This design was run with a modified .lib file in place of the original IHP SG13G2 PDK's. Gate delays, capacitances and power were changed (see the excerpt below), so these are not the results of the original IHP SG13G2. The PDK's .lef, .gds and wire RC files are unchanged.

File: src/rtl/clock_pkg.sv
// Shared BCD time types, alarm FSM states and BCD arithmetic helpers
// for the alarm clock.
package clock_pkg;

    typedef logic [3:0] bcd_digit_t;
    typedef logic [7:0] bcd_field_t;

    typedef struct packed {
        bcd_field_t hh;
        bcd_field_t mm;
        bcd_field_t ss;
    } bcd_time_t;

    typedef struct packed {
        bcd_field_t hh;
        bcd_field_t mm;
    } bcd_hm_t;

    typedef enum logic [1:0] {
        ST_IDLE    = 2'd0,
        ST_RINGING = 2'd1,
        ST_SNOOZED = 2'd2
    } alarm_state_t;

    localparam bcd_field_t HH_MAX = 8'h23;
    localparam bcd_field_t MS_MAX = 8'h59;

    // Both digits must be decimal; once they are, BCD order matches numeric order.
    function automatic logic bcd_field_ok(input bcd_field_t f, input bcd_field_t max);
        return (f[7:4] <= 4'd9) && (f[3:0] <= 4'd9) && (f <= max);
    endfunction

    function automatic logic [6:0] bcd_to_bin(input bcd_field_t f);
        return ({3'b000, f[7:4]} * 7'd10) + {3'b000, f[3:0]};
    endfunction

    function automatic bcd_field_t bin_to_bcd(input logic [6:0] v);
        return {4'(v / 7'd10), 4'(v % 7'd10)};
    endfunction

    function automatic bcd_hm_t bcd_add_minutes(input bcd_hm_t t, input logic [5:0] mins);
        logic [10:0] m;
        m = 11'(bcd_to_bin(t.hh)) * 11'd60 + 11'(bcd_to_bin(t.mm)) + 11'(mins);
        if (m >= 11'd1440)
            m = m - 11'd1440;
        return {bin_to_bcd(7'(m / 11'd60)), bin_to_bcd(7'(m % 11'd60))};
    endfunction

endpackage

File: src/rtl/bcd_time_counter.sv
// 24-hour BCD HH:MM:SS register: guarded load, one-second increment with
// carries, and the incremented value exposed for alarm matching.
module bcd_time_counter
    import clock_pkg::*;
(
    input  logic      clk,
    input  logic      rst,
    input  logic      load_i,
    input  bcd_time_t time_i,
    input  logic      inc_i,
    output bcd_time_t time_o,
    output bcd_time_t time_inc_o
);

    bcd_time_t time_q, time_d, time_inc;
    logic      load_ok;

    function automatic bcd_field_t inc_field(input bcd_field_t f, input bcd_field_t max);
        if (f == max)
            return 8'h00;
        else if (f[3:0] == 4'd9)
            return {f[7:4] + 4'd1, 4'd0};
        else
            return {f[7:4], f[3:0] + 4'd1};
    endfunction

    assign load_ok = bcd_field_ok(time_i.hh, HH_MAX) &&
                     bcd_field_ok(time_i.mm, MS_MAX) &&
                     bcd_field_ok(time_i.ss, MS_MAX);

    always_comb begin
        time_inc.ss = inc_field(time_q.ss, MS_MAX);
        time_inc.mm = (time_q.ss == MS_MAX) ? inc_field(time_q.mm, MS_MAX) : time_q.mm;
        time_inc.hh = (time_q.ss == MS_MAX && time_q.mm == MS_MAX)
                    ? inc_field(time_q.hh, HH_MAX) : time_q.hh;
    end

    // An illegal load value simply holds the current time.
    always_comb begin
        time_d = time_q;
        if (load_i) begin
            if (load_ok)
                time_d = time_i;
        end else if (inc_i) begin
            time_d = time_inc;
        end
    end

    always_ff @(posedge clk or posedge rst) begin
        if (rst)
            time_q <= '0;
        else
            time_q <= time_d;
    end

    assign time_o     = time_q;
    assign time_inc_o = time_inc;

endmodule

File: src/rtl/alarm_clock_param.sv
// Alarm clock: seconds prescaler, BCD time-of-day, alarm register with
// snooze, and a 12/24-hour display mapping.
module alarm_clock_param
    import clock_pkg::*;
#(
    parameter int unsigned TICKS_PER_SEC = 1,
    parameter int unsigned ALARM_LEN     = 10,
    parameter int unsigned SNOOZE_MIN    = 5
) (
    input  logic        clk,
    input  logic        reset_time,
    input  logic        set_time,
    input  logic [23:0] time_in,
    input  logic        set_alarm,
    input  logic [15:0] alarm_in,
    input  logic        alarm_en,
    input  logic        snooze,
    input  logic        dismiss,
    input  logic        mode_12h,
    output logic [23:0] time_out,
    output logic        pm,
    output logic        alarm_out,
    output logic        sec_tick
);

    localparam int unsigned PW = (TICKS_PER_SEC > 1) ? $clog2(TICKS_PER_SEC) : 1;
    localparam int unsigned RW = $clog2(ALARM_LEN + 1);

    logic [PW-1:0] presc_q, presc_d;
    logic [RW-1:0] ring_cnt_q, ring_cnt_d;
    bcd_hm_t       alarm_q, alarm_d;
    bcd_hm_t       snz_q, snz_d;
    alarm_state_t  state_q, state_d;
    logic          sec_tick_q;
    logic          tick, alarm_hit, snz_hit, ring_done;
    bcd_time_t     cur_time, time_inc;
    bcd_field_t    disp_hh;

    assign tick = !set_time && (presc_q == PW'(TICKS_PER_SEC - 1));

    always_comb begin
        presc_d = presc_q + PW'(1);
        if (set_time || tick)
            presc_d = '0;
    end

    bcd_time_counter u_time (
        .clk        (clk),
        .rst        (reset_time),
        .load_i     (set_time),
        .time_i     (bcd_time_t'(time_in)),
        .inc_i      (tick),
        .time_o     (cur_time),
        .time_inc_o (time_inc)
    );

    always_comb begin
        alarm_d = alarm_q;
        if (set_alarm && bcd_field_ok(alarm_in[15:8], HH_MAX) && bcd_field_ok(alarm_in[7:0], MS_MAX))
            alarm_d = bcd_hm_t'(alarm_in);
    end

    // Matches look at the value the increment is about to produce, so a
    // time loaded through set_time can never fire the alarm.
    assign alarm_hit = tick && (time_inc == {alarm_q, 8'h00});
    assign snz_hit   = tick && (time_inc == {snz_q, 8'h00});
    assign ring_done = tick && (ring_cnt_q == RW'(ALARM_LEN - 1));

    always_comb begin
        state_d = state_q;
        if (set_time || !alarm_en) begin
            state_d = ST_IDLE;
        end else begin
            case (state_q)
                ST_IDLE:    if (alarm_hit) state_d = ST_RINGING;
                ST_RINGING: begin
                    if (dismiss)        state_d = ST_IDLE;
                    else if (snooze)    state_d = ST_SNOOZED;
                    else if (ring_done) state_d = ST_IDLE;
                end
                ST_SNOOZED: begin
                    if (dismiss)        state_d = ST_IDLE;
                    else if (snz_hit)   state_d = ST_RINGING;
                end
                default:                state_d = ST_IDLE;
            endcase
        end
    end

    always_comb begin
        snz_d = snz_q;
        if (state_q == ST_RINGING && state_d == ST_SNOOZED)
            snz_d = bcd_add_minutes({cur_time.hh, cur_time.mm}, 6'(SNOOZE_MIN));
    end

    always_comb begin
        ring_cnt_d = '0;
        if (state_q == ST_RINGING)
            ring_cnt_d = tick ? ring_cnt_q + RW'(1) : ring_cnt_q;
    end

    always_ff @(posedge clk or posedge reset_time) begin
        if (reset_time) begin
            presc_q    <= '0;
            ring_cnt_q <= '0;
            alarm_q    <= '0;
            snz_q      <= '0;
            state_q    <= ST_IDLE;
            sec_tick_q <= 1'b0;
        end else begin
            presc_q    <= presc_d;
            ring_cnt_q <= ring_cnt_d;
            alarm_q    <= alarm_d;
            snz_q      <= snz_d;
            state_q    <= state_d;
            sec_tick_q <= tick;
        end
    end

    always_comb begin
        alarm_out = (state_q == ST_RINGING);
    end

    always_comb begin
        disp_hh = cur_time.hh;
        if (mode_12h) begin
            if (cur_time.hh == 8'h00)
                disp_hh = 8'h12;
            else if (cur_time.hh > 8'h12)
                disp_hh = bin_to_bcd(bcd_to_bin(cur_time.hh) - 7'd12);
        end
    end

    assign time_out = {disp_hh, cur_time.mm, cur_time.ss};
    assign pm       = (cur_time.hh >= 8'h12);
    assign sec_tick = sec_tick_q;

endmodule

File: config.mk
export PLATFORM = ihp-sg13g2
export DESIGN_NAME = alarm_clock_param
export DESIGN_NICKNAME = d
export VERILOG_FILES = /design/src/rtl/clock_pkg.sv /design/src/rtl/bcd_time_counter.sv /design/src/rtl/alarm_clock_param.sv
export SDC_FILE = /design/constraint.sdc
export NUM_CORES = 1
export LEC_CHECK = 0
export BUFFER_PORTS_ARGS = -buffer_cell sg13g2_buf_2
export CORE_UTILIZATION = 50
export CTS_BUF_LIST = sg13g2_buf_4 sg13g2_buf_8
export DETAILED_ROUTE_END_ITERATION = 7
export GPL_TIMING_DRIVEN = 0
export LIB_FILES = /design/modified/sg13g2_stdcell_typ_1p20V_25C.lib
export PLACE_DENSITY_LB_ADDON = 0.1
export SYNTH_ARGS = -nofsm -noshare
export SYNTH_HDL_FRONTEND = slang
export SYNTH_SLANG_ARGS = --single-unit
export TNS_END_PERCENT = 50
File: constraint.sdc
create_clock -name clk -period 3.9 [get_ports clk]
set_clock_uncertainty 0.1 [all_clocks]
set_input_delay 0.39 -clock clk [delete_from_list [all_inputs] [get_ports clk]]
set_output_delay 0.39 -clock clk [all_outputs]
set_load 0.005 [all_outputs]
File: ihp-sg13g2_excerpts/config.mk
# From ihp-sg13g2/config.mk (excerpt)
# A value set with ?= is a default, which the design's own settings replace.
export DONT_USE_CELLS += \
sg13g2_lgcp_1 \
sg13g2_sighold \
sg13g2_slgcp_1 \
sg13g2_dfrbp_2
export CORE_MARGIN ?= 17.5
export PLACE_DENSITY ?= 0.65
export MIN_ROUTING_LAYER    ?= Metal2
export MAX_ROUTING_LAYER    ?= Metal5
File: ihp-sg13g2_excerpts/tech.lef
# From ihp-sg13g2/lef/sg13g2_tech.lef (excerpt)
LAYER Metal2
  TYPE ROUTING ;
  DIRECTION VERTICAL ;
  PITCH 0.48 ;
  WIDTH 0.20 ;
END Metal2
LAYER Metal3
  TYPE ROUTING ;
  DIRECTION HORIZONTAL ;
  PITCH 0.42 ;
  WIDTH 0.20 ;
END Metal3
LAYER Metal4
  TYPE ROUTING ;
  DIRECTION VERTICAL ;
  PITCH 0.48 ;
  WIDTH 0.20 ;
END Metal4
LAYER Metal5
  TYPE ROUTING ;
  DIRECTION HORIZONTAL ;
  PITCH 0.42 ;
  WIDTH 0.20 ;
END Metal5
# From ihp-sg13g2/lef/sg13g2_stdcell.lef (excerpt)
SITE CoreSite
  CLASS CORE ;
  SIZE 0.48 BY 3.78 ;
END CoreSite
File: ihp-sg13g2_excerpts/setRC.tcl
# From ihp-sg13g2/setRC.tcl (excerpt)
# Resistance in kohm and capacitance in pF, per um of wire. Final timing uses extracted values instead.
set_layer_rc -layer Metal2 -resistance 2.53519E-03 -capacitance 1.69121E-04
set_layer_rc -layer Metal3 -resistance 1.54329E-03 -capacitance 1.82832E-04
set_layer_rc -layer Metal4 -resistance 6.31424E-04 -capacitance 1.66454E-04
set_layer_rc -layer Metal5 -resistance 6.84051E-04 -capacitance 8.57431E-05
set_wire_rc -signal -resistance 2.07259E-03 -capacitance 1.73072E-04
set_wire_rc -clock -resistance 2.48603E-03 -capacitance 1.44812E-04
File: ihp-sg13g2_excerpts/modified/cells.lib
/* modified .lib (not the original values) */
/* Excerpt of the modified library that the flow read. Cells: for some kinds of gate, the type with
   the most instances after synthesis of run 1. Some cells of the worst setup path after layout of
   run 1 are included. Delay tables are given for some arcs of that path, cut to the rows and
   columns near its slews and loads. Of an arc's conditions, only those that set its delay on the
   path are kept. Further tables are examples, with their first few index points only. Everything
   else is left out. */
/* /design/modified/sg13g2_stdcell_typ_1p20V_25C.lib (modified) */
library (sg13g2_stdcell_typ_1p20V_25C) {
  delay_model : table_lookup;
  capacitive_load_unit (1,pf);
  leakage_power_unit : "1pW";
  time_unit : "1ns";
  voltage_unit : "1V";
  nom_voltage : 1.2;
  power_lut_template (POWER_7x7ds1) {
    variable_1 : input_transition_time;
    variable_2 : total_output_net_capacitance;
  }
  lu_table_template (TIMING_DELAY_7x7ds1) {
    variable_1 : input_net_transition;
    variable_2 : total_output_net_capacitance;
  }
  power_lut_template (passive_POWER_7x1ds1) {
    variable_1 : input_transition_time;
  }
  cell (sg13g2_a21oi_1) {
    area : 9.072;
    cell_leakage_power : 148.82;
    pin (Y) {
      direction : "output";
      function : "!((A1*A2)+B1)";
    }
    pin (A1) {
      direction : "input";
      capacitance : 0.00319476;
    }
    pin (A2) {
      direction : "input";
      capacitance : 0.00323246;
    }
    pin (B1) {
      direction : "input";
      capacitance : 0.00305099;
    }
  }
  cell (sg13g2_a21oi_2) {
    area : 14.5152;
    pin (Y) {
      direction : "output";
      function : "!((A1*A2)+B1)";
      timing () {
        related_pin : "A1";
        timing_sense : negative_unate;
        timing_type : combinational;
        cell_fall (TIMING_DELAY_7x7ds1) {
          index_1 ("0.0186, 0.0966");
          index_2 ("0.001, 0.0468");
          values ( \
            "0.0216567, 0.0801774", \
            "0.0382343, 0.105396" \
          );
        }
      }
    }
    pin (A1) {
      direction : "input";
      capacitance : 0.00616182;
    }
    pin (A2) {
      direction : "input";
      capacitance : 0.0064451;
    }
    pin (B1) {
      direction : "input";
      capacitance : 0.00597852;
    }
  }
  cell (sg13g2_and2_1) {
    area : 9.072;
    cell_leakage_power : 334.392;
    pin (X) {
      direction : "output";
      function : "(A*B)";
      timing () {
        related_pin : "A";
        timing_sense : positive_unate;
        timing_type : combinational;
        cell_rise (TIMING_DELAY_7x7ds1) {
          index_1 ("0.0186, 0.0966");
          index_2 ("0.001, 0.0234, 0.039");
          values ( \
            "0.0457453, 0.0932066, 0.123362", \
            "0.0679562, 0.116089, 0.146192" \
          );
        }
      }
    }
    pin (A) {
      direction : "input";
      capacitance : 0.00195777;
    }
    pin (B) {
      direction : "input";
      capacitance : 0.00195281;
    }
  }
  cell (sg13g2_buf_1) {
    area : 7.2576;
    cell_leakage_power : 156.65;
    pin (X) {
      direction : "output";
      function : "A";
      timing () {
        related_pin : "A";
        timing_sense : positive_unate;
        timing_type : combinational;
        cell_rise (TIMING_DELAY_7x7ds1) {
          index_1 ("0.0186, 0.0966");
          index_2 ("0.0234, 0.039, 0.0648");
          values ( \
            "0.0645764, 0.088979, 0.129259", \
            "0.0835677, 0.10801, 0.148226" \
          );
        }
      }
    }
    pin (A) {
      direction : "input";
      capacitance : 0.00199178;
    }
  }
  cell (sg13g2_dfrbpq_1) {
    area : 48.9888;
    cell_leakage_power : 638.145;
    pin (Q) {
      direction : "output";
      function : "IQ";
      timing () {
        related_pin : "CLK";
        timing_sense : non_unate;
        timing_type : rising_edge;
        cell_rise (TIMING_DELAY_7x7ds1) {
          index_1 ("0.0186, 0.0966, 0.174");
          index_2 ("0.001, 0.0234");
          values ( \
            "0.109418, 0.155089", \
            "0.135718, 0.181791", \
            "0.153686, 0.199675" \
          );
        }
      }
    }
    pin (CLK) {
      direction : "input";
      capacitance : 0.00252041;
      internal_power () {
        rise_power (passive_POWER_7x1ds1) {
          index_1 ("0.0186, 0.0966");
          values ( \
            "0.0118201, 0.0114067" \
          );
        }
      }
    }
    pin (D) {
      direction : "input";
      capacitance : 0.00129185;
    }
    pin (RESET_B) {
      direction : "input";
      capacitance : 0.00462886;
    }
    ff (IQ,IQN) {
      clear : "RESET_B'";
      clocked_on : "CLK";
      next_state : "D";
    }
  }
  cell (sg13g2_inv_1) {
    area : 5.4432;
    cell_leakage_power : 78.754;
    pin (Y) {
      direction : "output";
      function : "!(A)";
      timing () {
        related_pin : "A";
        timing_sense : negative_unate;
        timing_type : combinational;
        cell_rise (TIMING_DELAY_7x7ds1) {
          index_1 ("0.0186, 0.0966, 0.174");
          index_2 ("0.001, 0.0234");
          values ( \
            "0.0141896, 0.0585789", \
            "0.027485, 0.0878915", \
            "0.0341269, 0.111111" \
          );
        }
      }
    }
    pin (A) {
      direction : "input";
      capacitance : 0.00289612;
    }
  }
  cell (sg13g2_mux2_1) {
    area : 18.144;
    cell_leakage_power : 389.216;
    pin (X) {
      direction : "output";
      function : "(!S*A0)+(S*A1)";
      timing () {
        related_pin : "S";
        timing_sense : negative_unate;
        timing_type : combinational;
        when : "(A0 * !A1)";
        cell_fall (TIMING_DELAY_7x7ds1) {
          index_1 ("0.0186, 0.0966, 0.174");
          index_2 ("0.001, 0.0234");
          values ( \
            "0.131677, 0.19445", \
            "0.163392, 0.226097", \
            "0.183603, 0.246195" \
          );
        }
      }
    }
    pin (A0) {
      direction : "input";
      capacitance : 0.00266933;
    }
    pin (A1) {
      direction : "input";
      capacitance : 0.00276923;
    }
    pin (S) {
      direction : "input";
      capacitance : 0.0048483;
    }
  }
  cell (sg13g2_nand2_1) {
    area : 7.2576;
    cell_leakage_power : 156.804;
    pin (Y) {
      direction : "output";
      function : "!(A*B)";
    }
    pin (A) {
      direction : "input";
      capacitance : 0.00227988;
    }
    pin (B) {
      direction : "input";
      capacitance : 0.00235271;
    }
  }
  cell (sg13g2_nand2_2) {
    area : 10.8864;
    pin (Y) {
      direction : "output";
      function : "!(A*B)";
      timing () {
        related_pin : "B";
        timing_sense : negative_unate;
        timing_type : combinational;
        cell_rise (TIMING_DELAY_7x7ds1) {
          index_1 ("0.0186, 0.0966, 0.174");
          index_2 ("0.001, 0.0468, 0.078");
          values ( \
            "0.0142754, 0.0523883, 0.0775947", \
            "0.0282882, 0.0774323, 0.103408", \
            "0.0354957, 0.0974667, 0.126214" \
          );
        }
      }
    }
    pin (A) {
      direction : "input";
      capacitance : 0.00441738;
    }
    pin (B) {
      direction : "input";
      capacitance : 0.00451337;
    }
  }
  cell (sg13g2_nor2_1) {
    area : 7.2576;
    cell_leakage_power : 111.117;
    pin (Y) {
      direction : "output";
      function : "!(A+B)";
      timing () {
        related_pin : "A";
        timing_sense : negative_unate;
        timing_type : combinational;
        cell_rise (TIMING_DELAY_7x7ds1) {
          index_1 ("0.0186, 0.0966, 0.174");
          index_2 ("0.001, 0.0234");
          values ( \
            "0.0251687, 0.10375", \
            "0.0393664, 0.122424", \
            "0.0470808, 0.138718" \
          );
        }
      }
    }
    pin (A) {
      direction : "input";
      capacitance : 0.0031319;
    }
    pin (B) {
      direction : "input";
      capacitance : 0.00300663;
    }
  }
  cell (sg13g2_o21ai_1) {
    area : 9.072;
    cell_leakage_power : 219.087;
    pin (Y) {
      direction : "output";
      function : "!((A1+A2)*B1)";
      timing () {
        related_pin : "A1";
        timing_sense : negative_unate;
        timing_type : combinational;
        cell_rise (TIMING_DELAY_7x7ds1) {
          index_1 ("0.0186, 0.0966, 0.174");
          index_2 ("0.001, 0.0234");
          values ( \
            "0.0648363, 0.216918", \
            "0.0924879, 0.248351", \
            "0.110467, 0.275252" \
          );
        }
      }
      internal_power () {
        related_pin : "B1";
        rise_power (POWER_7x7ds1) {
          index_1 ("0.0186, 0.0966, 0.174");
          index_2 ("0.001, 0.0234, 0.039");
          values ( \
            "0.00126008, 0.0016422, 0.00163653", \
            "0.00114597, 0.00146658, 0.00149558", \
            "0.00125629, 0.00135895, 0.00146041" \
          );
        }
      }
    }
    pin (A1) {
      direction : "input";
      capacitance : 0.00246123;
    }
    pin (A2) {
      direction : "input";
      capacitance : 0.00243864;
    }
    pin (B1) {
      direction : "input";
      capacitance : 0.00234303;
    }
  }
  cell (sg13g2_or2_1) {
    area : 9.072;
    cell_leakage_power : 221.747;
    pin (X) {
      direction : "output";
      function : "(A+B)";
    }
    pin (A) {
      direction : "input";
      capacitance : 0.002765;
    }
    pin (B) {
      direction : "input";
      capacitance : 0.00257277;
    }
  }
  cell (sg13g2_or4_1) {
    area : 14.5152;
    pin (X) {
      direction : "output";
      function : "(A+B+C+D)";
      timing () {
        related_pin : "A";
        timing_sense : positive_unate;
        timing_type : combinational;
        cell_fall (TIMING_DELAY_7x7ds1) {
          index_1 ("0.0186, 0.0966, 0.174");
          index_2 ("0.001, 0.0234");
          values ( \
            "0.141607, 0.207702", \
            "0.161508, 0.227587", \
            "0.175863, 0.242418" \
          );
        }
      }
    }
    pin (A) {
      direction : "input";
      capacitance : 0.00289839;
    }
    pin (B) {
      direction : "input";
      capacitance : 0.00279681;
    }
    pin (C) {
      direction : "input";
      capacitance : 0.00276012;
    }
    pin (D) {
      direction : "input";
      capacitance : 0.00266816;
    }
  }
  cell (sg13g2_xnor2_1) {
    area : 14.5152;
    cell_leakage_power : 471.336;
    pin (Y) {
      direction : "output";
      function : "!(A^B)";
      timing () {
        related_pin : "A";
        timing_sense : non_unate;
        timing_type : combinational;
        cell_rise (TIMING_DELAY_7x7ds1) {
          index_1 ("0.0186, 0.0966, 0.174");
          index_2 ("0.001, 0.0234, 0.039");
          values ( \
            "0.0310058, 0.106257, 0.157518", \
            "0.0467045, 0.124592, 0.176061", \
            "0.0564569, 0.140429, 0.192343" \
          );
        }
      }
      internal_power () {
        related_pin : "B";
        rise_power (POWER_7x7ds1) {
          index_1 ("0.0186, 0.0966, 0.174");
          index_2 ("0.001, 0.0234, 0.039");
          values ( \
            "0.00628418, 0.00625806, 0.00611549", \
            "0.0060178, 0.00614234, 0.00611208", \
            "0.00602221, 0.00615336, 0.00610992" \
          );
        }
      }
    }
    pin (A) {
      direction : "input";
      capacitance : 0.00584666;
    }
    pin (B) {
      direction : "input";
      capacitance : 0.00529184;
    }
  }
}
(results with the modified .lib)
* Cells and area after synthesis of run 1, for the excerpt's cell types
** Instances and area
- o21ai_1 :: number 127, area 1152.1 µm²
- buf_1 :: number 127, area 921.7 µm²
- nand2_1 :: number 111, area 805.6 µm²
- nor2_1 :: number 105, area 762.0 µm²
- a21oi_1 :: number 99, area 898.1 µm²
- xnor2_1 :: number 76, area 1103.2 µm²
- dfrbpq_1 :: number 60, area 2939.3 µm²
- inv_1 :: number 43, area 234.1 µm²
- mux2_1 :: number 31, area 562.5 µm²
- and2_1 :: number 28, area 254.0 µm²
- or2_1 :: number 14, area 127.0 µm²
- or4_1 :: number 9, area 130.6 µm²
- a21oi_2 :: number 4, area 58.1 µm²
- nand2_2 :: number 1, area 10.9 µm²
- types not in the excerpt (23) :: number 452, area 5242.1 µm²
- total :: number 1287, area 15201.3 µm²

* Worst setup path after layout of run 1, arc by arc
Extracted parasitics: loads include the wires, and delays are computed at the effective capacitance, not at the whole load.
** Launch
- Path kind :: flip-flop to flip-flop
- Clock arrival at the launching flip-flop :: 0.1067 ns
** Arc by arc
- dfrbpq_1 :: arc CLK->Q, edge in and out rise->rise, input wire delay 0.0000 ns, input slew 0.0127 ns, fanout 1, load 0.0167 pF, cell delay 0.1393 ns
- buf_16 :: arc A->X, edge in and out rise->rise, input wire delay 0.0002 ns, input slew 0.0531 ns, fanout 2, load 0.0145 pF, cell delay 0.0422 ns
- buf_1 :: arc A->X, edge in and out rise->rise, input wire delay 0.0002 ns, input slew 0.0108 ns, fanout 8, load 0.0343 pF, cell delay 0.0795 ns
- or2_2 :: arc B->X, edge in and out rise->rise, input wire delay 0.0005 ns, input slew 0.0814 ns, fanout 4, load 0.0181 pF, cell delay 0.0921 ns
- o21ai_1 :: arc A1->Y, edge in and out rise->fall, input wire delay 0.0001 ns, input slew 0.0378 ns, fanout 2, load 0.0105 pF, cell delay 0.0912 ns
- o21ai_1 :: arc A1->Y, edge in and out fall->rise, input wire delay 0.0001 ns, input slew 0.0763 ns, fanout 1, load 0.0081 pF, cell delay 0.1341 ns
- buf_4 :: arc A->X, edge in and out rise->rise, input wire delay 0.0001 ns, input slew 0.1113 ns, fanout 2, load 0.0080 pF, cell delay 0.0694 ns
- buf_1 :: arc A->X, edge in and out rise->rise, input wire delay 0.0000 ns, input slew 0.0166 ns, fanout 8, load 0.0408 pF, cell delay 0.0909 ns
- a21oi_2 :: arc A1->Y, edge in and out rise->fall, input wire delay 0.0007 ns, input slew 0.0961 ns, fanout 3, load 0.0114 pF, cell delay 0.0533 ns
- o21ai_1 :: arc A1->Y, edge in and out fall->rise, input wire delay 0.0001 ns, input slew 0.0373 ns, fanout 1, load 0.0042 pF, cell delay 0.0933 ns
- buf_4 :: arc A->X, edge in and out rise->rise, input wire delay 0.0000 ns, input slew 0.0762 ns, fanout 3, load 0.0124 pF, cell delay 0.0622 ns
- buf_1 :: arc A->X, edge in and out rise->rise, input wire delay 0.0001 ns, input slew 0.0178 ns, fanout 8, load 0.0280 pF, cell delay 0.0715 ns
- [... 11 more ...]
- buf_2 :: arc A->X, edge in and out rise->rise, input wire delay 0.0000 ns, input slew 0.0217 ns, fanout 7, load 0.0316 pF, cell delay 0.0582 ns
- a22oi_1 :: arc A1->Y, edge in and out rise->fall, input wire delay 0.0002 ns, input slew 0.0411 ns, fanout 3, load 0.0129 pF, cell delay 0.0635 ns
- or4_1 :: arc A->X, edge in and out fall->fall, input wire delay 0.0002 ns, input slew 0.0588 ns, fanout 2, load 0.0079 pF, cell delay 0.1722 ns
- a221oi_1 :: arc B1->Y, edge in and out fall->rise, input wire delay 0.0001 ns, input slew 0.0424 ns, fanout 1, load 0.0045 pF, cell delay 0.0811 ns
- buf_4 :: arc A->X, edge in and out rise->rise, input wire delay 0.0000 ns, input slew 0.0768 ns, fanout 3, load 0.0122 pF, cell delay 0.0622 ns
- buf_1 :: arc A->X, edge in and out rise->rise, input wire delay 0.0001 ns, input slew 0.0177 ns, fanout 8, load 0.0382 pF, cell delay 0.0872 ns
- a22oi_1 :: arc A2->Y, edge in and out rise->fall, input wire delay 0.0006 ns, input slew 0.0902 ns, fanout 5, load 0.0204 pF, cell delay 0.0984 ns
- o21ai_1 :: arc A1->Y, edge in and out fall->rise, input wire delay 0.0003 ns, input slew 0.0856 ns, fanout 1, load 0.0040 pF, cell delay 0.1096 ns
- a221oi_1 :: arc B1->Y, edge in and out rise->fall, input wire delay 0.0000 ns, input slew 0.0770 ns, fanout 4, load 0.0220 pF, cell delay 0.0993 ns
- nand2_2 :: arc B->Y, edge in and out fall->rise, input wire delay 0.0003 ns, input slew 0.1001 ns, fanout 1, load 0.0058 pF, cell delay 0.0338 ns
- mux2_1 :: arc S->X, edge in and out rise->fall, input wire delay 0.0000 ns, input slew 0.0234 ns, fanout 1, load 0.0045 pF, cell delay 0.1435 ns
- mux2_1 :: arc A1->X, edge in and out fall->fall, input wire delay 0.0000 ns, input slew 0.0371 ns, fanout 1, load 0.0039 pF, cell delay 0.1086 ns
** At the end point
- Arrival time :: 3.5343 ns
- Required time :: 3.8230 ns
- Setup slack :: 0.2886 ns

(results with the modified .lib)
==> results.sh, run 1 <==
export IMPL_status="complete, but fails checks"
export IMPL_violations="max-fanout violations"
export IMPL_dp_hpwl_um=30150
export IMPL_ys_seq_area_share_pct=19.34
export IMPL_cts_resized=0
export IMPL_yosysWarnings=1
export IMPL_cts_buffer_depth=2
export IMPL_synthToLayoutAreaGrowth_pct=10.97
export IMPL_rsz0062_at_grt="no"
export IMPL_cts_root_buf="buf_8"
export IMPL_fp_coreArea_mm2=0.02956
export IMPL_netlist_instances=1287
export IMPL_h_tree_depth=4
export IMPL_syn_cell_area_mm2=0.01520
export IMPL_ys_types=37
export IMPL_clk_latency_ps=110
export IMPL_timing_slew_headroom_pct=83.10
export IMPL_clock_sinks=60
export IMPL_crit_fanout=8
export IMPL_drc_errors=0
export IMPL_synth_seq_cells=60
export IMPL_via_count=9888
export IMPL_metal3_wirelength_um=16160
export IMPL_path_class="flop to flop"
export IMPL_gp_congestion=0.5445
export IMPL_dr_pass1_iters=5
export IMPL_critical_path_most_common_cell="a221oi_1"
export IMPL_cts_setup_buffers=0
export IMPL_wl_per_cell_um=25.42
export IMPL_metal2Wirelength_um=18540
export IMPL_critical_path_required_ps=3820
export IMPL_die_h_um=209.4
export IMPL_overflow=0
export IMPL_start_util_pct=51.44
export IMPL_die_area_mm2=0.04384
export IMPL_fin_crit_sh_pct=92.60
export IMPL_end_kind="flop"
export IMPL_yosysTopAreaCell="dfrbpq_1"
export IMPL_cts_tree="done"
export IMPL_finalCriticalPeriod_ps=3611
export IMPL_num_antenna_cells=0
export IMPL_highest_layer="Metal5"
export IMPL_clock_fmax_mhz=276.9
export IMPL_nFillCells=1837
export IMPL_final_nets=1507
export IMPL_setup_viol=0
export IMPL_arrival_ps=3530
export IMPL_grt_usage_pct=11.05
export IMPL_grt_pass1_wl_um=58950
export IMPL_synth_avg_cell_area_um2=11.81
export IMPL_hp_class="flop to flop"
export IMPL_clk_pin_slew_ps=10
export IMPL_maxCapViolCount=0
export IMPL_final_max_slew_viol_count=0
export IMPL_ios=75
export IMPL_grt_pass1_vias=9490
export IMPL_setup_tns_final_ps=0
export IMPL_worstSetupStartpointType="flop"
export IMPL_wl_um=37140
export IMPL_drv_fanout=1
export IMPL_ant_nets=0
export IMPL_cp_slowest_stage_delay_ps=220
export IMPL_synth_top_area_share_pct=19.34
export IMPL_synthTopCellsByCount="buf_1, o21ai_1, nand2_1"
export IMPL_wl_metal4_um=2329
export IMPL_grt_max_degree=17
export IMPL_tapCellCount=0
export IMPL_cts_made_buffers=17
export IMPL_ys_flop_type="dfrbpq_1"
export IMPL_synth_area_top_cells="dfrbpq_1, o21ai_1, xnor2_1, buf_1, a21oi_1"
export IMPL_worst_slew_pin_slew_ps=423.8
export IMPL_rows=45
export IMPL_hold_violations=0
export IMPL_die_w_um=209.4
export IMPL_io_buffers=74
export IMPL_antenna_found_initial=0
export IMPL_cts_hold_fix_buffers=0
export IMPL_syn_nets=1335
export IMPL_crit_slowest_cell="mux2_2"
export IMPL_vias_per_cell=6.768
export IMPL_drive_above_1_share_pct=9.446
export IMPL_drtIter0Drc=708
==> cell families after synthesis <==
family | after synthesis | synth area share [%]
multiplexers | 33 | 3.963
AND/OR/NAND/NOR | 520 | 30.93
XOR/XNOR | 105 | 10.03
AO/OA/AOI/OAI | 366 | 25.43
flip-flops | 60 | 19.34
buffers and inverters | 203 | 10.32
==> routing by layer <==
| metal | GRT usage, % | vias to the layer above |
|---|---|---|
| Metal1 | - | 4943 |
| Metal2 | 27.75 | 4539 |
| Metal3 | 17.10 | 391 |
| Metal4 | 0.5720 | 15 |
| Metal5 | 0 | - |
==> cell usage in the layout, fill, tap and decap left out <==
cell type	netlist	routed
buf_1	127	206
o21ai_1	127	127
nand2_1	111	111
nor2_1	105	105
a21oi_1	99	99
buf_2	22	96
xnor2_1	76	76
dfrbpq_1	60	60
a221oi_1	57	57
nor3_1	54	54
nand3_1	48	48
inv_1	43	47
a22oi_1	41	41
a21o_1	37	37
nor4_1	33	33
mux2_1	31	31
xor2_1	29	29
and2_1	28	28
nand2b_1	23	23
nor2b_1	23	23
nand4_1	19	19
buf_8	0	17
and3_1	16	16
or2_1	14	14
nand3b_1	11	11
or3_1	11	11
or4_1	9	9
buf_4	8	8
and4_1	8	8
a21oi_2	4	4
nor3_2	3	3
buf_16	2	2
mux2_2	2	2
nor4_2	2	2
inv_2	1	1
or2_2	1	1
a21o_2	1	1
nand2_2	1	1
==> path summary, 6_finish.rpt <==
| check | startpoint | to | slack (ps) | cells past startpoint |
|---|---|---|---|---|
| min in group asynchronous | reset_time | snz_q[9]$_DFFE_PP0P_ | 400 | 3 |
| setup / recovery | u_time.time_o[21]$_DFFE_PP0P_ | snz_q[3]$_DFFE_PP0P_ | 290 | 34 |
| setup reg to reg | u_time.time_o[21]$_DFFE_PP0P_ | snz_q[3]$_DFFE_PP0P_ | 290 | 34 |
| hold / removal | alarm_q[15]$_DFFE_PP0P_ | alarm_q[15]$_DFFE_PP0P_ | 80 | 1 |
| hold reg to reg | alarm_q[15]$_DFFE_PP0P_ | alarm_q[15]$_DFFE_PP0P_ | 80 | 1 |
| max in group asynchronous | reset_time | alarm_q[15]$_DFFE_PP0P_ | 2930 | 6 |
==> state kept, by name, indices dropped and copies added, names as in the netlist <==
| register | count |
|---|---|
| alarm_q | 16 |
| ring_cnt_q | 4 |
| sec_tick | 1 |
| snz_q | 13 |
| state_q | 2 |
| u_time.time_o | 24 |
==> per-stage QoR <==
stage	setup slack [ps]	area (um^2)	util, %	hold WS [ps]	instances
floorplan	1124	15200	-	75.06	1287
global placement	723.0	15870	53.71	80.52	1361
detailed placement	369.5	16450	55.65	82.07	1440
CTS	339.4	16870	57.08	85.45	1461
global route	28.07	16870	57.08	90.07	1461
finish	288.6	16870	57.08	83.10	1461
==> area by class of cell <==
class                           instances  area, um^2  area share (%)
Multi-Input combinational cell       1024       10690           63.39
Sequential cell                        60        2939           17.42
Timing Repair Buffer                  153        1245           7.378
Buffer                                159        1328           7.873
Inverter                               44       241.3           1.430
Clock inverter                          4       21.77          0.1291
Clock buffer                           17       401.0           2.377
==> worst max-delay path, delay by kind of cell (launching register included) <==
kind            cells  cell delay (ps)
xor+xnor            1              150
mux                 4              600
simple gates        5              420
compound gates     13             1300
buf+inv            11              800
flops               1              140
Power of run 1 is left out: the tool's default activity adds up to more than one toggle a clock period on the data nets, which glitch-free logic cannot reach.
==> run 2: changes to the inputs <==
Settings changed: CORE_UTILIZATION 50 to 40.
(results with the modified .lib)
==> run 2 against run 1 <==
Against the previous run: maximum frequency down 0.37%; die area up 21%; cell count unchanged; count of clock-buffer cells in the layout unchanged; largest cell class unchanged; non-clock buffer count unchanged; via count down 2.1%; hold slack worse by 0.82 ps; final area unchanged; the run still ends with max-fanout violations unresolved; core utilization down 12 points; sequential share of layout area unchanged; wire length up 5.8%; highest routed layer unchanged.
==> results.sh, run 2 (same netlist as run 1, synthesis figures left out) <==
export IMPL_setup_viol=0
export IMPL_critical_path_most_common_cell="buf_1"
export IMPL_status="complete, but fails checks"
export IMPL_finalCriticalPeriod_ps=3625
export IMPL_metal3_wirelength_um=17520
export IMPL_final_nets=1507
export IMPL_arrival_ps=3550
export IMPL_gp_congestion=0.5354
export IMPL_cp_slowest_stage_delay_ps=200
export IMPL_ff_latch_area_mm2=0.002939
export IMPL_cts_made_buffers=17
export IMPL_dp_hpwl_um=31910
export IMPL_rsz0062_at_grt="no"
export IMPL_io_buffers=74
export IMPL_tapCellCount=0
export IMPL_cts_resized=0
export IMPL_crit_slowest_cell="xnor2_1"
export IMPL_timing_slew_headroom_pct=82.56
export IMPL_cts_tree="done"
export IMPL_clock_sinks=60
export IMPL_ios=75
export IMPL_overflow=0
export IMPL_cts_root_buf="buf_8"
export IMPL_worstSetupStartpointType="flop"
export IMPL_cts_setup_buffers=0
export IMPL_final_max_slew_viol_count=0
export IMPL_mostFrequentLayoutCell="buf_1"
export IMPL_worst_slew_pin_slew_ps=437.4
export IMPL_hp_class="flop to flop"
export IMPL_rows=51
export IMPL_start_util_pct=40.57
export IMPL_setup_ws_ps=275.2
export IMPL_final_cell_mix="buf_1, o21ai_1, nand2_1"
export IMPL_end_kind="flop"
export IMPL_wl_per_cell_um=26.90
export IMPL_clock_fmax_mhz=275.9
export IMPL_via_count=9680
export IMPL_vias_per_cell=6.626
export IMPL_clk_latency_ps=110
export IMPL_antenna_found_initial=0
export IMPL_drive_above_1_share_pct=9.446
export IMPL_die_h_um=230.0
export IMPL_crit_fanout=8
export IMPL_critical_path_required_ps=3830
export IMPL_drc_errors=0
export IMPL_h_tree_depth=4
export IMPL_grt_pass1_vias=9681
export IMPL_fp_coreArea_mm2=0.03748
export IMPL_dr_pass1_iters=5
export IMPL_cts_buffer_depth=2
export IMPL_wl_metal4_um=1930
export IMPL_drv_fanout=1
export IMPL_maxCapViolCount=0
export IMPL_setup_tns_final_ps=0
export IMPL_synthToLayoutAreaGrowth_pct=10.97
export IMPL_path_class="flop to flop"
export IMPL_violations="max-fanout violations"
export IMPL_hold_violations=0
export IMPL_multiInputGateArea_mm2=0.01069
export IMPL_dp_slack_ps=329.4
export IMPL_cts_hold_fix_buffers=0
export IMPL_metal2Wirelength_um=19840
export IMPL_nFillCells=2465
export IMPL_drtIter0Drc=627
export IMPL_ant_nets=0
export IMPL_die_w_um=230.0
export IMPL_largest_reg_flops=24
export IMPL_grt_usage_pct=9.931
export IMPL_wl_um=39310
export IMPL_num_antenna_cells=0
export IMPL_fin_crit_sh_pct=92.94
export IMPL_grt_max_degree=17
export IMPL_clk_pin_slew_ps=10
export IMPL_die_area_mm2=0.05288
export IMPL_grt_pass1_wl_um=62220
-- run 2: cell counts in the layout (fill, tap and decap cells not counted) --
Identical to the previous run, type by type.
-- run 2: worst paths after layout --
check	from	endpoint	slack, ps	depth (start not counted)
min	alarm_q[15]$_DFFE_PP0P_	alarm_q[15]$_DFFE_PP0P_	80	1
max in group asynchronous	reset_time	u_time.time_o[22]$_DFFE_PP0P_	2950	5
max reg2reg	u_time.time_o[20]$_DFFE_PP0P_	snz_q[3]$_DFFE_PP0P_	280	35
min reg2reg	alarm_q[15]$_DFFE_PP0P_	alarm_q[15]$_DFFE_PP0P_	80	1
max	u_time.time_o[20]$_DFFE_PP0P_	snz_q[3]$_DFFE_PP0P_	280	35
min in group asynchronous	reset_time	snz_q[8]$_DFFE_PP0P_	450	3
-- run 2: cell type report --
| type | count | share of cell area (%) |
|---|---|---|
| Multi-Input combinational cell | 1024 | 63.39 |
| Inverter | 44 | 1.430 |
| Sequential cell | 60 | 17.42 |
| Buffer | 159 | 7.873 |
| Clock buffer | 17 | 2.377 |
| Timing Repair Buffer | 153 | 7.378 |
| Clock inverter | 4 | 0.1291 |
-- run 2: worst max-delay path, delay by kind of cell (launching register included) --
| family | cells | cell delay, ps |
|---|---|---|
| AOI/OAI and AO/OA | 11 | 1090 |
| DFF | 1 | 120 |
| buffers and inverters | 13 | 960 |
| muxes | 2 | 250 |
| and+or+nand+nor | 6 | 470 |
| xor gates and xnor gates | 3 | 540 |
-- run 2: through the flow --
stage / hold slack [ps] / area [um^2] / utilization (%) / cells
final: 82.28 / 16870 / 45.02 / 1461
after global routing: 88.30 / 16870 / 45.02 / 1461
after CTS: 84.63 / 16870 / 45.02 / 1461
after detailed placement: 81.73 / 16450 / 43.89 / 1440
after global placement: 81.95 / 15870 / 42.36 / 1361
after floorplan: 75.06 / 15200 / - / 1287
-- run 2: routing by layer --
metal | global-route usage (%) | vias up | share of wire, %
Metal1 | - | 4944 | -
Metal2 | 24.30 | 4427 | 50
Metal3 | 15.85 | 307 | 45
Metal4 | 0.4387 | 2 | 4.9
Metal5 | 0 | - | 0.038
Power of run 2 is left out for the same reason.
==> run 3: changes to the inputs <==
Settings changed: CORE_UTILIZATION 40 to 35, PLACE_DENSITY_LB_ADDON 0.1 to unset.
(results with the modified .lib)
==> run 3 against run 2 <==
Against the previous run: via count is 3.3% higher; the run still ends with max-fanout violations unresolved; cell count stayed put; sequential share of layout area stayed put; sequential cell count stayed put; hold slack better by 3.3 ps; wire length is 2.1% lower; largest cell class unchanged; critical path type unchanged; non-clock buffer count stayed put.
==> results.sh, run 3 (same netlist as run 1, synthesis figures left out) <==
export IMPL_status="complete, but fails checks"
export IMPL_violations="max-fanout violations"
export IMPL_antenna_found_initial=0
export IMPL_ios=75
export IMPL_die_h_um=243.4
export IMPL_wl_per_cell_um=26.34
export IMPL_start_util_pct=35.84
export IMPL_final_cell_mix="buf_1, o21ai_1, nand2_1"
export IMPL_rsz0062_at_grt="no"
export IMPL_die_w_um=243.4
export IMPL_drtIter0Drc=682
export IMPL_fin_crit_sh_pct=92.03
export IMPL_reg2reg_from="u_time.time_o[20]$_DFFE_PP0P_"
export IMPL_end_kind="flop"
export IMPL_worstReg2RegEnd="snz_q[3]$_DFFE_PP0P_"
export IMPL_cts_hold_fix_buffers=0
export IMPL_ff2ff_path_depth=35
export IMPL_cp_slowest_stage_delay_ps=190
export IMPL_cp_num_buf_inv=13
export IMPL_fp_coreArea_mm2=0.04242
export IMPL_io_buffers=74
export IMPL_finalCriticalPeriod_ps=3589
export IMPL_drive_above_1_share_pct=9.446
export IMPL_wl_um=38480
export IMPL_die_area_mm2=0.05925
export IMPL_hold_violations=0
export IMPL_cts_root_buf="buf_8"
export IMPL_arrival_ps=3520
export IMPL_via_count=10000
export IMPL_cts_tree="done"
export IMPL_cpLargestDelayFamily="buffers and inverters"
export IMPL_drc_errors=0
export IMPL_overflow=0
export IMPL_cts_resized=0
export IMPL_crit_fanout=8
export IMPL_holdPathEnd="alarm_q[7]$_DFFE_PP0P_"
export IMPL_clock_fmax_mhz=278.6
export IMPL_cts_buffer_depth=2
export IMPL_timing_slew_headroom_pct=85.47
export IMPL_critical_path_required_ps=3830
export IMPL_setup_tns_final_ps=0
export IMPL_final_nets=1507
export IMPL_crit_slowest_cell="xnor2_1"
export IMPL_critical_path_most_common_cell="buf_1"
export IMPL_maxCapViolCount=0
export IMPL_cts_made_buffers=17
export IMPL_setup_viol=0
export IMPL_hp_class="flop to flop"
export IMPL_grt_pass1_wl_um=61210
export IMPL_dr_pass1_iters=5
export IMPL_worst_slew_pin_slew_ps=364.3
export IMPL_gp_congestion=0.5418
export IMPL_largest_reg_flops=24
export IMPL_worstSetupStartpointType="flop"
export IMPL_grt_max_degree=17
export IMPL_mostFrequentLayoutCell="buf_1"
export IMPL_grt_usage_pct=8.603
export IMPL_clk_latency_ps=110
export IMPL_r2r_slack_ps=310
export IMPL_vias_per_cell=6.845
export IMPL_tapCellCount=0
export IMPL_num_antenna_cells=0
export IMPL_rows=54
export IMPL_h_tree_depth=4
export IMPL_final_max_slew_viol_count=0
export IMPL_drv_fanout=1
export IMPL_clk_pin_slew_ps=10
export IMPL_grt_pass1_vias=9720
export IMPL_min_from="alarm_q[7]$_DFFE_PP0P_"
export IMPL_hold_depth=1
export IMPL_dp_hpwl_um=31060
export IMPL_path_class="flop to flop"
export IMPL_synthToLayoutAreaGrowth_pct=10.97
export IMPL_cts_setup_buffers=0
export IMPL_ant_nets=0
export IMPL_clock_sinks=60
## run 3: metrics by stage
step           hold slack, ps  cells  instance area [um^2]  util (%)  worst slack (ps)
4_1_cts                 85.29   1461                 16870     39.77             380.1
2_1_floorplan           75.06   1287                 15200         -              1124
6_report                85.60   1461                 16870     39.77             310.7
3_3_place_gp            81.91   1361                 15870     37.42             724.2
5_1_grt                 90.18   1461                 16870     39.77             46.44
3_5_place_dp            82.30   1440                 16450     38.77             369.4
## run 3: final cells by class
class	count	area (um^2)
clock inverters	4	21.77
repair buffers	153	1245
multi-input cells	1024	10690
fillers	2830	25550
flip-flops and latches	60	2939
clock buffers	17	401.0
inverters	44	241.3
plain buffers	159	1328
## run 3: routing by layer
layer	wire length [um]	track usage (%)	share of wire (%)
Metal5	76	0	0.20
Metal4	2332	0.5088	6.1
Metal3	17060	13.58	44
Metal2	19010	21.10	49
## run 3: worst max-delay path by stage
stage	slack [ps]	cells after the start	from	end
after CTS	380	35	u_time.time_o[20]$_DFFE_PP0P_	snz_q[3]$_DFFE_PP0P_
after global routing	50	35	u_time.time_o[20]$_DFFE_PP0P_	snz_q[3]$_DFFE_PP0P_
after floorplan	1120	28	u_time.time_o[18]$_DFFE_PP0P_	snz_q[3]$_DFFE_PP0P_
after detailed placement	370	35	u_time.time_o[20]$_DFFE_PP0P_	snz_q[3]$_DFFE_PP0P_
final	310	35	u_time.time_o[20]$_DFFE_PP0P_	snz_q[3]$_DFFE_PP0P_
after global placement	720	28	u_time.time_o[18]$_DFFE_PP0P_	snz_q[3]$_DFFE_PP0P_
Power of run 3 is left out for the same reason.
